--- src/rtl/unsigned_arith_pkg.sv ---
// -----------------------------------------------------------------------------
// unsigned_arith_pkg
//   Definitions shared by the sequential unsigned arithmetic blocks
//   (unsigned_mul_add and its companion divider).
//   - 2-bit FSM state encodings, kept as plain localparams so older blocks
//     that compare against raw codes keep working.
//   - clog2: counter width helper, evaluated at elaboration time.
// -----------------------------------------------------------------------------
package unsigned_arith_pkg;

  localparam logic [1:0] IDLE = 2'd0;
  localparam logic [1:0] OP   = 2'd1;
  localparam logic [1:0] ADD  = 2'd2;
  localparam logic [1:0] DONE = 2'd3;

  // Number of bits needed to count from 0 to value-1; never returns less
  // than 1 so a counter declared with it always has at least one bit.
  function automatic int clog2(input int value);
    int bits;
    int rem;
    bits = 0;
    rem  = value - 1;
    while (rem > 0) begin
      bits = bits + 1;
      rem  = rem >> 1;
    end
    if (bits < 1) bits = 1;
    return bits;
  endfunction

endpackage

--- src/rtl/unsigned_mul_add_shift_add_step.sv ---
// -----------------------------------------------------------------------------
// shift_add_step
//   One combinational step of the shift-add multiplier. If the current
//   multiplier bit (lo[0]) is set, the multiplicand is added to the upper
//   partial product; the {sum, lo} pair is then shifted right by one.
//
//   Ports
//     hi           in  N+1  upper partial product (bit N is the carry slot)
//     lo           in  N    lower partial product / remaining multiplier bits
//     multiplicand in  N    operand A
//     hi_next      out N+1  upper partial product after the step
//     lo_next      out N    lower partial product after the step
// -----------------------------------------------------------------------------
module shift_add_step #(
  parameter int N = 8
) (
  input  logic [N:0]   hi,
  input  logic [N-1:0] lo,
  input  logic [N-1:0] multiplicand,
  output logic [N:0]   hi_next,
  output logic [N-1:0] lo_next
);

  logic [N:0] sum;

  always_comb begin
    // hi is always below 2^N between steps, so hi + A fits in N+1 bits.
    sum = lo[0] ? (hi + {1'b0, multiplicand}) : hi;
    // The shifted-in top bit is always zero; the sum's LSB falls into lo.
    hi_next = {1'b0, sum[N:1]};
    lo_next = {sum[0], lo[N-1:1]};
  end

endmodule

--- src/rtl/unsigned_mul_add.sv ---
// -----------------------------------------------------------------------------
// unsigned_mul_add
//   Sequential shift-add multiplier with accumulate: result = A*B + C.
//   One product bit per cycle over N OP cycles, followed by one ADD cycle
//   and a one-cycle DONE completion pulse. Feeding it a divider's divisor,
//   quotient and remainder rebuilds the dividend.
//
//   state | meaning
//   ------+-------------------------------------------------------------
//   IDLE  | waiting; samples valid and captures operands
//   OP    | one shift-add step per cycle, N cycles
//   ADD   | product complete; addend sum formed combinationally
//   DONE  | ready pulse; result register loads the final sum
//
//   Ports
//     CLK          in  1   clock, rising edge
//     RST          in  1   asynchronous reset, active high
//     valid        in  1   start request, only looked at in IDLE
//     multiplicand in  N   operand A
//     multiplier   in  N   operand B
//     addend       in  N   operand C
//     busy         out 1   high in OP and ADD
//     ready        out 1   high for the single DONE cycle
//     result       out 2N  A*B+C, held until the next DONE
// -----------------------------------------------------------------------------
module unsigned_mul_add
  import unsigned_arith_pkg::*;
#(
  parameter int N = 8
) (
  input  logic           CLK,
  input  logic           RST,
  input  logic           valid,
  input  logic [N-1:0]   multiplicand,
  input  logic [N-1:0]   multiplier,
  input  logic [N-1:0]   addend,
  output logic           busy,
  output logic           ready,
  output logic [2*N-1:0] result
);

  localparam int CNT_W = clog2(N + 1);

  logic [1:0]       state;
  logic [1:0]       state_next;
  logic [N-1:0]     a_reg;
  logic [N-1:0]     c_reg;
  logic [N:0]       hi;
  logic [N-1:0]     lo;
  logic [CNT_W-1:0] count;

  logic [N:0]       hi_step;
  logic [N-1:0]     lo_step;
  logic [2*N-1:0]   product_sum;

  shift_add_step #(.N(N)) u_step (
    .hi           (hi),
    .lo           (lo),
    .multiplicand (a_reg),
    .hi_next      (hi_step),
    .lo_next      (lo_step)
  );

  // hi[N] is always zero once the N steps are done, and A*B + C is at most
  // 2^2N - 2^N, so the 2N-bit sum cannot overflow.
  assign product_sum = {hi[N-1:0], lo} + {{N{1'b0}}, c_reg};

  assign busy  = (state == OP) || (state == ADD);
  assign ready = (state == DONE);

  always_comb begin
    state_next = IDLE;
    case (state)
      IDLE:    state_next = valid ? OP : IDLE;
      // The step taken on this edge is the Nth one.
      OP:      state_next = (count == CNT_W'(N - 1)) ? ADD : OP;
      ADD:     state_next = DONE;
      DONE:    state_next = IDLE;
      default: state_next = IDLE;
    endcase
  end

  always_ff @(posedge CLK or posedge RST) begin
    if (RST) begin
      state  <= IDLE;
      a_reg  <= '0;
      c_reg  <= '0;
      hi     <= '0;
      lo     <= '0;
      count  <= '0;
      result <= '0;
    end else begin
      state <= state_next;
      case (state)
        IDLE: begin
          if (valid) begin
            a_reg <= multiplicand;
            c_reg <= addend;
            hi    <= '0;
            lo    <= multiplier;
            count <= '0;
          end
        end
        OP: begin
          hi    <= hi_step;
          lo    <= lo_step;
          count <= count + CNT_W'(1);
        end
        // hi/lo/c_reg stay frozen through ADD and DONE, so the sum seen
        // while leaving DONE is the one formed in ADD.
        DONE:    result <= product_sum;
        default: ;
      endcase
    end
  end

endmodule

--- config.mk ---
export PLATFORM = asap7
export DESIGN_NAME = unsigned_mul_add
export DESIGN_NICKNAME = d
export VERILOG_FILES = /design/src/rtl/unsigned_arith_pkg.sv /design/src/rtl/unsigned_mul_add_shift_add_step.sv /design/src/rtl/unsigned_mul_add.sv
export SDC_FILE = /design/constraint.sdc
export NUM_CORES = 1
export LEC_CHECK = 0
export BUFFER_PORTS_ARGS = -buffer_cell BUFx2_ASAP7_75t_R
export CAP_MARGIN = 20
export CORE_MARGIN = 3
export CORE_UTILIZATION = 64
export CORNER = TC
export CTS_BUF_LIST = BUFx16f_ASAP7_75t_R
export CTS_CLUSTER_SIZE = 40
export DETAILED_ROUTE_END_ITERATION = 10
export GPL_TIMING_DRIVEN = 0
export PLACE_DENSITY = 0.94
export SYNTH_ARGS = -nofsm -noshare
export SYNTH_HDL_FRONTEND = slang
export SYNTH_HIERARCHICAL = 1
export SYNTH_MINIMUM_KEEP_SIZE = 0
export SYNTH_SLANG_ARGS = --single-unit
export TNS_END_PERCENT = 5
--- constraint.sdc ---
# times in ps, capacitances in fF
create_clock -name CLK -period 990 [get_ports CLK]
set_clock_uncertainty 10 [all_clocks]
set_input_delay 49.5 -clock CLK [delete_from_list [all_inputs] [get_ports CLK]]
set_output_delay 49.5 -clock CLK [all_outputs]
set_load 1 [all_outputs]
# Word-level counts from Yosys, hierarchy flattened
# Cells that the tools add are included.
[word_totals] register_bits=55 input_bits=27 out_inout_bits=18
[op_classes] addsub=3 n_eq_ne=5 muxes=10 n_reduce_logical=5
[op_table] op="9-bit 2-to-1 mux" n=2
[op_table] op="9-bit case mux with 2 select lines" n=1
[op_table] op="16-bit by 8-bit adder with 16-bit output" n=1
[op_table] op="8-bit case mux with 2 select lines" n=1
[op_table] op="9-bit by 8-bit adder with 9-bit output" n=1
[op_table] op="8-bit 2-to-1 mux" n=1
[op_table] op="2-bit case mux with 4 select lines" n=1
[op_table] op="4-bit case mux with 2 select lines" n=1
[op_table] op="4-bit by 1-bit adder with 4-bit output, second input constant" n=1
[op_table] op="2-bit equality test, second input constant" n=2
[op_table] op="4-bit by 3-bit equality test with 1-bit output, second input constant" n=1
[op_table] op="4-bit 2-to-1 mux" n=1
[op_table] op="2-bit AND reduction" n=2
[op_table] op="2-bit by 1-bit equality test with 1-bit output, second input constant" n=1
[op_table] op="2-bit zero test" n=1
[op_table] op="2-bit 2-to-1 mux" n=1
[op_table] op="2-bit != test, second input constant" n=1
[op_table] op="2-bit nonzero test" n=1
[op_table] op="1-bit logical OR" n=1
[op_table] op="1-bit 2-to-1 mux" n=1

# Logic depth before layout (Yosys ltp)
# Gate-level depths: netlist (run 1).
[logic_depth] depth_word=3 mapped_depth=12 depth_no_buf=11

# Cells and area by module
# The synthesis (run 1) kept the hierarchy.
[modules_own_cells] module="unsigned_mul_add" n_inst=1 cells_per_inst=323 area_per_inst_um2=46.073
[modules_own_cells] module="shift_add_step" n_inst=1 cells_per_inst=80 area_per_inst_um2=8.850

# Least setup slack after synthesis (run 1)
# OpenSTA, ideal clock, no wires.
[synth_timing] path_kind="register to register" start="reg hi[0]" end="reg hi[4]" setup_time_ps=22.3 t_arrival_ps=353.6 required_time_ps=957.7 setup_slack_ps=604.1 path_stages_with_launch=13 cell_sequence="DFFASRHQNx1 -> BUFx2 -> INVx1 -> AND2x2 -> FAx1 -> INVx2 -> FAx1 -> INVx1 -> AO21x1 -> AO221x1 -> OA211x2 -> XOR2x2 -> AO32x1"
[synth_via] elab_chain_cells=3
[synth_rtl] element="start: declaration" line_no="unsigned_mul_add.sv:48" source="logic [N:0] hi;"
[synth_rtl] element="start signal: assignment" line_no="unsigned_mul_add.sv:105" source="hi <= hi_step;"
[synth_rtl] element="9-bit by 8-bit adder with 9-bit output" line_no="unsigned_mul_add_shift_add_step.sv:28" source="sum = lo[0] ? (hi + {1'b0, multiplicand}) : hi;"
[synth_rtl] element="9-bit 2-to-1 mux" line_no="unsigned_mul_add_shift_add_step.sv:28"
[synth_rtl] element="net hi_step[4]" line_no="unsigned_mul_add.sv:52" source="logic [N:0] hi_step;"
[synth_rtl] element="9-bit case mux with 2 select lines" line_no="unsigned_mul_add.sv:94" source="case (state)"
# The timed path passes the listed nets, and every way through them passes these cells.
# A chain may end at the register's enable or synchronous reset.

# Final worst setup path (run 1)
# Ends and elaborated chain as after synthesis.

==> results of run 1 <==
-- per-layer routing --
| metal | track usage [%] | part of all wire (%) | up-vias |
|---|---|---|---|
| M6 | 0 | 0 | 0 |
| M2 | 11.73 | 35 | 2077 |
| M1 | - | - | 1497 |
| M7 | 0 | 0 | - |
| M4 | 2.503 | 11 | 25 |
| M5 | 1.402 | 3.0 | 0 |
| M3 | 11.35 | 50 | 212 |
-- power by group --
group          switching [uW]  leakage (uW)  total [uW]  internal [uW]
Sequential               34.8       0.00978         150            115
Combinational             164        0.0307         350            186
Clock                    26.0       0.00288        62.6           36.6
Total                     225        0.0434         562            337
-- final timing paths --
path | to | slack (ps) | depth (start not counted)
worst max-delay path | hi[4]$_DFFE_PP0P_ | 584 | 12
worst min-delay path | result[5]$_DFFE_PP0P_ | 10 | 2
worst max register to register | hi[4]$_DFFE_PP0P_ | 584 | 12
worst min register to register | result[8]$_DFFE_PP0P_ | 54 | 1
max in group asynchronous | a_reg[4]$_DFFE_PP0P_ | 870 | 4
min in group CLK | c_reg[1]$_DFFE_PP0P_ | 19 | 2
-- layout make-up --
type / count / area [sq um] / share of cell area, %
Multi-Input combinational cell: 254 / 28.78 / 44.25
Clock buffer: 5 / 1.604 / 2.466
Timing Repair Buffer: 46 / 3.732 / 5.739
Sequential cell: 55 / 20.85 / 32.06
Buffer: 30 / 2.464 / 3.788
Tap cell: 66 / 1.925 / 2.959
Tie cell: 56 / 2.449 / 3.766
Inverter: 62 / 2.756 / 4.237
Clock inverter: 3 / 0.4811 / 0.7397
-- worst max-delay path: cells and delay by family, from the launching register on --
family	cells	cell delay, ps
flops	1	53
simple gates	1	26
compound gates	4	118
buf+inv	4	90
fa+ha+maj	2	57
xor+xnor	1	34
-- stage by stage --
stage	instances	power, uW
after global routing	577	582.4
after global placement	567	489.0
final	577	562.1
after floorplan	457	453.3
after CTS	577	561.7
after detailed placement	569	497.3
-- cell families after synthesis --
kind of cell / count (synthesis)
adders and majority gates: 8
other: 2
buffers and inverters: 92
and+or+nand+nor: 110
AOI/OAI and AO/OA: 114
xor gates and xnor gates: 22
DFF: 55
-- cell usage in the layout (no fill, tap or decap), types with 3 or more instances in the layout --
cell type and instances:
AND2x2 14, AOI21x1 13, OR2x2 10, AO22x1 3
AND4x1 5, AO32x1 10, OR4x1 4, NOR2x1 6
NAND2x1 40, OAI21x1 8, XNOR2x2 12, INVx2 3
OA21x2 31, XOR2x2 7, TIEHIx1 55, AO21x1 14
BUFx16f 5, MAJx2 5, AOI211x1 4, OA211x2 13
AO31x2 3, NOR3x1 5, DFFASRHQNx1 55, INVx1 59
BUFx2 67, AND3x1 8, AO221x1 6, BUFx6f 3
BUFx3 4, FAx1 3, OR3x1 14
==> results.json, run 1 <==
{
  "maxCapViolations": 0,
  "ctsResizeCount": 0,
  "slowest_delay_ps": 53,
  "crit_chain": "BUFx2, INVx1, AND2x2, FAx1, INVx2, FAx1, INVx1, AO21x1, AO221x1, OA211x2, XOR2x2, AO32x1",
  "area_growth_pct": 18.42,
  "period_needed_ps": 406.3,
  "grt_pass1_wl_mm": 1.716,
  "synthSimpleGateAreaFrac_pct": 18.74,
  "ys_top_cells_by_count": "60 x INVx1, 55 x DFFASRHQNx1, 40 x NAND2x1, 31 x OA21x2, 23 x BUFx2",
  "synth_comb_area_leader": "compound AO/OA/AOI/OAI gates",
  "tns_ps": 0,
  "drive_above_1_share_pct": 37.57,
  "start_util_pct": 66.76,
  "path_class": "reg -> reg",
  "synth_compound_area_share_pct": 24.85,
  "yosys_warnings": 33,
  "via_count": 3811,
  "cp-startpoint": "hi[0]$_DFFE_PP0P_",
  "fin_util_pct": 79.05,
  "max_freq_mhz": 2461,
  "routabilityCongestion": 0.5341,
  "antennaDiodeCount": 0,
  "cp-end-kind": "register",
  "grt_max_degree": 23,
  "tightestPinTransition_ps": 99.10,
  "design_area_sq_um": 65.04,
  "tritoncts": "built",
  "dp_hpwl_um": 842.4,
  "synth_fa_ha_area_share_pct": 2.310,
  "wirelength_m2_um": 373,
  "synth_area_leaders": "DFFASRHQNx1 38%, NAND2x1 6.4%, OA21x2 5.8%, INVx1 4.8%, XNOR2x2 3.5%",
  "worstReg2RegStart": "hi[0]$_DFFE_PP0P_",
  "final-setup-viol-count": 0,
  "coreArea_sq_um": 82.27,
  "synthCells": 403,
  "cts.clk_slew.worst_paths_ps": 13,
  "synthArstFlopShare_pct": 100.0,
  "synth_seq_cells": 55,
  "cts_max_level": 2,
  "fp.dieArea_sq_um": 233.0,
  "status": "finished, final reports clean",
  "n_fill_cell": 398,
  "finalHoldViolCount": 0,
  "layout.nets": 540,
  "wirelength_mm": 1.062,
  "io_pins": 45,
  "die_y_um": 15.26,
  "wl_m4_um": 121,
  "post_drt_wl_per_cell_um": 1.841,
  "grt_use_total_pct": 5.568,
  "postCtsSetupBuffers": 0,
  "yosysTopAreaCell": "DFFASRHQNx1",
  "peakVddDrop_mv": 2.324,
  "rsz0062_at_grt": "false",
  "timing.final.ws_setup_ps": 583.7,
  "worstPathArrival_ps": 420,
  "grt_pass1_vias": 3615,
  "regMostFlops": "result",
  "synth_top_area_share_pct": 37.96,
  "whs_ps": 9.553,
  "dpl_cell_area_sq_um": 62.96,
  "yosysSeqAreaShare_pct": 37.96,
  "worst_path_max_delay_cell": "DFFASRHQNx1",
  "drv_slew": 0,
  "required_ps": 1004,
  "wl_m3_um": 534,
  "antenna_left": 0,
  "overflow": 0,
  "largest_register_ffs": 16,
  "first_pass_iters": 3,
  "cts_max_path_buffers": 2,
  "fin_crit_sh_pct": 41.04,
  "clkLatencyLatePin_ps": 43,
  "hold_buffers": 0,
  "place_ws_ps": 586.5,
  "synth.avg_cell_area_sq_um": 0.1363,
  "synth_xor_area_share_pct": 6.504,
  "synth_ff_type": "DFFASRHQNx1",
  "worst_slew_margin_rel_pct": 69.03,
  "hp-class": "in -> async",
  "p_leak_uw": 0.04339,
  "cts_root_buf": "BUFx16f",
  "via_per_inst": 6.605,
  "crit_fanout": 8,
  "syn_area_sq_um": 54.92,
  "num_rows": 33,
  "top_regs": "result: 16 flops, hi: 9 flops",
  "cts_inserted_buffers": 5,
  "dieWidth_um": 15.26,
  "cts.sinks": 55,
  "crit_path_start_kind": "register",
  "p_per_area_nw_per_um2": 8642,
  "remaining_drc_errors": 0,
  "ys_types": 43,
  "port_buffers": 44,
  "first_iter_violations": 102,
  "yosysMostFrequentCell": "INVx1"
}
Power figures use the tool's default switching activity.
==> inputs of run 2 (changes only) <==
--- a/config.mk
+++ b/config.mk
@@ -5,16 +5,17 @@
 export SDC_FILE = /design/constraint.sdc
 export NUM_CORES = 1
 export LEC_CHECK = 0
+export ABC_AREA = 1
 export BUFFER_PORTS_ARGS = -buffer_cell BUFx2_ASAP7_75t_R
 export CAP_MARGIN = 20
 export CORE_MARGIN = 3
-export CORE_UTILIZATION = 64
+export CORE_UTILIZATION = 60
 export CORNER = TC
 export CTS_BUF_LIST = BUFx16f_ASAP7_75t_R
 export CTS_CLUSTER_SIZE = 40
 export DETAILED_ROUTE_END_ITERATION = 10
 export GPL_TIMING_DRIVEN = 0
-export PLACE_DENSITY = 0.94
+export PLACE_DENSITY = 0.89
 export SYNTH_ARGS = -nofsm -noshare
 export SYNTH_HDL_FRONTEND = slang
 export SYNTH_HIERARCHICAL = 1
==> constraint.sdc (replaced) <==
# times in ps, capacitances in fF
create_clock -name CLK -period 400 [get_ports CLK]
set_clock_uncertainty 10 [all_clocks]
set_input_delay 20 -clock CLK [delete_from_list [all_inputs] [get_ports CLK]]
set_output_delay 20 -clock CLK [all_outputs]
set_load 1 [all_outputs]
==> results.json, run 2 <==
{
  "path_class": "reg -> reg",
  "synth_fa_ha_area_share_pct": 1.054,
  "ys_types": 35,
  "start_util_pct": 62.87,
  "dpl_cell_area_sq_um": 66.02,
  "synth_area_leaders": "DFFASRHQNx1 36%, AO21x1 8.6%, NOR2x1 8.1%, INVx1 5.3%, NAND2x1 4.8%",
  "design_area_sq_um": 69.24,
  "final_cell_mix": "78 x BUFx2, 70 x INVx1, 57 x AO21x1",
  "p_int_uw": 768.6,
  "yosysMostFrequentCell": "INVx1",
  "num_rows": 35,
  "p_leak_uw": 0.04696,
  "cts_max_path_buffers": 2,
  "drive_above_1_share_pct": 28.15,
  "worstReg2RegStart": "hi[0]$_DFFE_PP0P_",
  "drv_slew": 0,
  "required_ps": 414,
  "p_switching_uw": 588.4,
  "clkLatencyLatePin_ps": 43,
  "cp-end-kind": "register",
  "port_buffers": 44,
  "hp-class": "in -> reg",
  "fp.dieArea_sq_um": 250.8,
  "first_pass_iters": 4,
  "synth_ff_type": "DFFASRHQNx1",
  "cts_inserted_buffers": 5,
  "r2r_end": "hi[4]$_DFFE_PP0P_",
  "crit_fanout": 4,
  "grt_max_degree": 33,
  "antennaDiodeCount": 0,
  "total_power_uw": 1357,
  "synth.avg_cell_area_sq_um": 0.1282,
  "cts.sinks": 55,
  "ys_top_cells_by_count": "71 x INVx1, 57 x AO21x1, 55 x DFFASRHQNx1, 54 x NOR2x1, 32 x NAND2x1",
  "status": "finished, final reports clean",
  "crit_path_start_kind": "register",
  "yosysSeqAreaShare_pct": 35.90,
  "synthSimpleGateAreaFrac_pct": 23.12,
  "post_drt_wl_per_cell_um": 1.746,
  "whs_path_depth": 3,
  "top_regs": "result: 16 flops, hi: 9 flops",
  "cts_root_buf": "BUFx16f",
  "final-setup-viol-count": 0,
  "synthArstFlopShare_pct": 100.0,
  "synthCells": 453,
  "maxCapViolations": 0,
  "synth_compound_area_share_pct": 20.84,
  "dp_hpwl_um": 922.2,
  "fin_crit_sh_pct": 92.84,
  "finalHoldViolCount": 0,
  "area_growth_pct": 19.23,
  "synth_seq_cells": 55,
  "worst_slew_margin_rel_pct": 65.21,
  "tritoncts": "built",
  "synth_xor_area_share_pct": 9.038,
  "whs_endpoint": "a_reg[6]$_DFFE_PP0P_",
  "remaining_drc_errors": 0,
  "pwr-share-clk_pct": 11.0,
  "cts_max_level": 2,
  "coreArea_sq_um": 92.36,
  "rsz0062_at_grt": "false",
  "dieWidth_um": 15.84,
  "p_per_area_nw_per_um2": 19600,
  "grt_pass1_wl_mm": 1.801,
  "min_from": "multiplicand[6]",
  "period_needed_ps": 371.4,
  "cts.clk_slew.worst_paths_ps": 15,
  "yosys_warnings": 33,
  "first_iter_violations": 80,
  "antenna_left": 0,
  "die_y_um": 15.84,
  "max_freq_mhz": 2693,
  "routabilityCongestion": 0.5552,
  "rr_worst_depth": 10,
  "ctsResizeCount": 0,
  "grt_pass1_vias": 3847,
  "grt_use_total_pct": 5.439,
  "synth_top_area_share_pct": 35.90,
  "p_comb_share_pct": 63.0,
  "layout.nets": 608,
  "via_count": 4040,
  "yosysTopAreaCell": "DFFASRHQNx1",
  "synth_comb_area_leader": "simple AND/OR/NAND/NOR gates",
  "syn_area_sq_um": 58.07,
  "n_fill_cell": 462,
  "io_pins": 45,
  "tightestPinTransition_ps": 111.3,
  "ff2ff_setup_slack_ps": 29,
  "final_common_cell": "BUFx2",
  "pwr-share-seq_pct": 26.0,
  "switching_share_pct": 43.36,
  "via_per_inst": 6.225,
  "wirelength_mm": 1.133,
  "overflow": 0,
  "peakVddDrop_mv": 6.215,
  "regMostFlops": "result",
  "fin_util_pct": 74.96,
  "largest_register_ffs": 16,
  "worstPathArrival_ps": 386
}
==> run 2: cell types whose count changed after synthesis, moves of 8 or more <==
cell and delta:
OAI21x1 +14, OR2x2 -10, INVx1 +11, OR3x1 -13, OA211x2 -12, OA21x2 -25, NAND2x1 -8, AO21x1 +43
AND3x1 +15, XOR2x2 +10, NOR2x1 +48
==> run 2: layer usage <==
metal  wire, um  GRT usage [%]
M7            0              0
M6            0              0
M5           50          1.763
M4           94          1.577
M3          604          12.06
M2          383          10.75
==> run 2: power by group through the flow <==
stage,combinational (uW),clock (uW),sequential [uW]
final,855,150,353
after CTS,852,150,354
after detailed placement,846,0,356
after floorplan,753,0,345
after global routing,897,155,359
after global placement,831,0,354
==> run 2: cells by family after synthesis <==
family          after synthesis
simple gates                138
compound gates              118
fa+ha+maj                     3
other cells                   2
buf+inv                     105
flops                        55
xor+xnor                     32
==> run 2: how the worst max path moves through the flow <==
stage                   endpoint  cells past startpoint  slack (ps)               from
4_1_cts        hi[4]$_DFFE_PP0P_                     10           1  hi[0]$_DFFE_PP0P_
2_1_floorplan  hi[4]$_DFFE_PP0P_                     10          21  hi[0]$_DFFE_PP0P_
3_5_place_dp   hi[4]$_DFFE_PP0P_                     10        -0.5  hi[0]$_DFFE_PP0P_
5_1_grt        hi[4]$_DFFE_PP0P_                     10          14  hi[0]$_DFFE_PP0P_
3_3_place_gp   hi[4]$_DFFE_PP0P_                     10           4  hi[0]$_DFFE_PP0P_
6_report       hi[4]$_DFFE_PP0P_                     10          29  hi[0]$_DFFE_PP0P_
==> run 2: repair_timing <==
action / CTS / global route
endpoints found under the setup margin: 0 / 2
hold endpoints to repair: 39 / 0
hold buffers: 17 / 0
setup buffers: 0 / 2
==> run 2: layout make-up <==
class | instances | area [sq um] | share of cell area [%]
plain buffers | 24 | 2.027 | 2.927
clock buffers | 5 | 1.604 | 2.316
clock inverters | 3 | 0.2041 | 0.2948
inverters | 81 | 3.732 | 5.391
multi-input cells | 291 | 31.39 | 45.34
flip-flops and latches | 55 | 20.85 | 30.11
well taps | 70 | 2.041 | 2.948
tie cells | 56 | 2.449 | 3.538
repair buffers | 64 | 4.943 | 7.138
==> run 2: metrics by stage <==
stage | hold slack (ps) | setup TNS, ps | setup WS, ps | std cells
floorplan | 17.90 | 0 | 21.08 | 507
global placement | 34.68 | 0 | 4.353 | 621
detailed placement | 34.95 | -0.4977 | -0.4977 | 622
CTS | 4.929 | 0 | 1.395 | 647
global route | 4.819 | 0 | 13.64 | 649
finish | 3.597 | 0 | 28.63 | 649
==> run 2: worst max-delay path, cell delays in order (launching register included) <==
cell	delay [ps]
DFFASRHQNx1	76
INVx1	25
AND2x2	28
FAx1	35
INVx2	20
FAx1	38
INVx1	23
AO21x1	26
XOR2x2	32
AO21x1	17
AO32x1	23
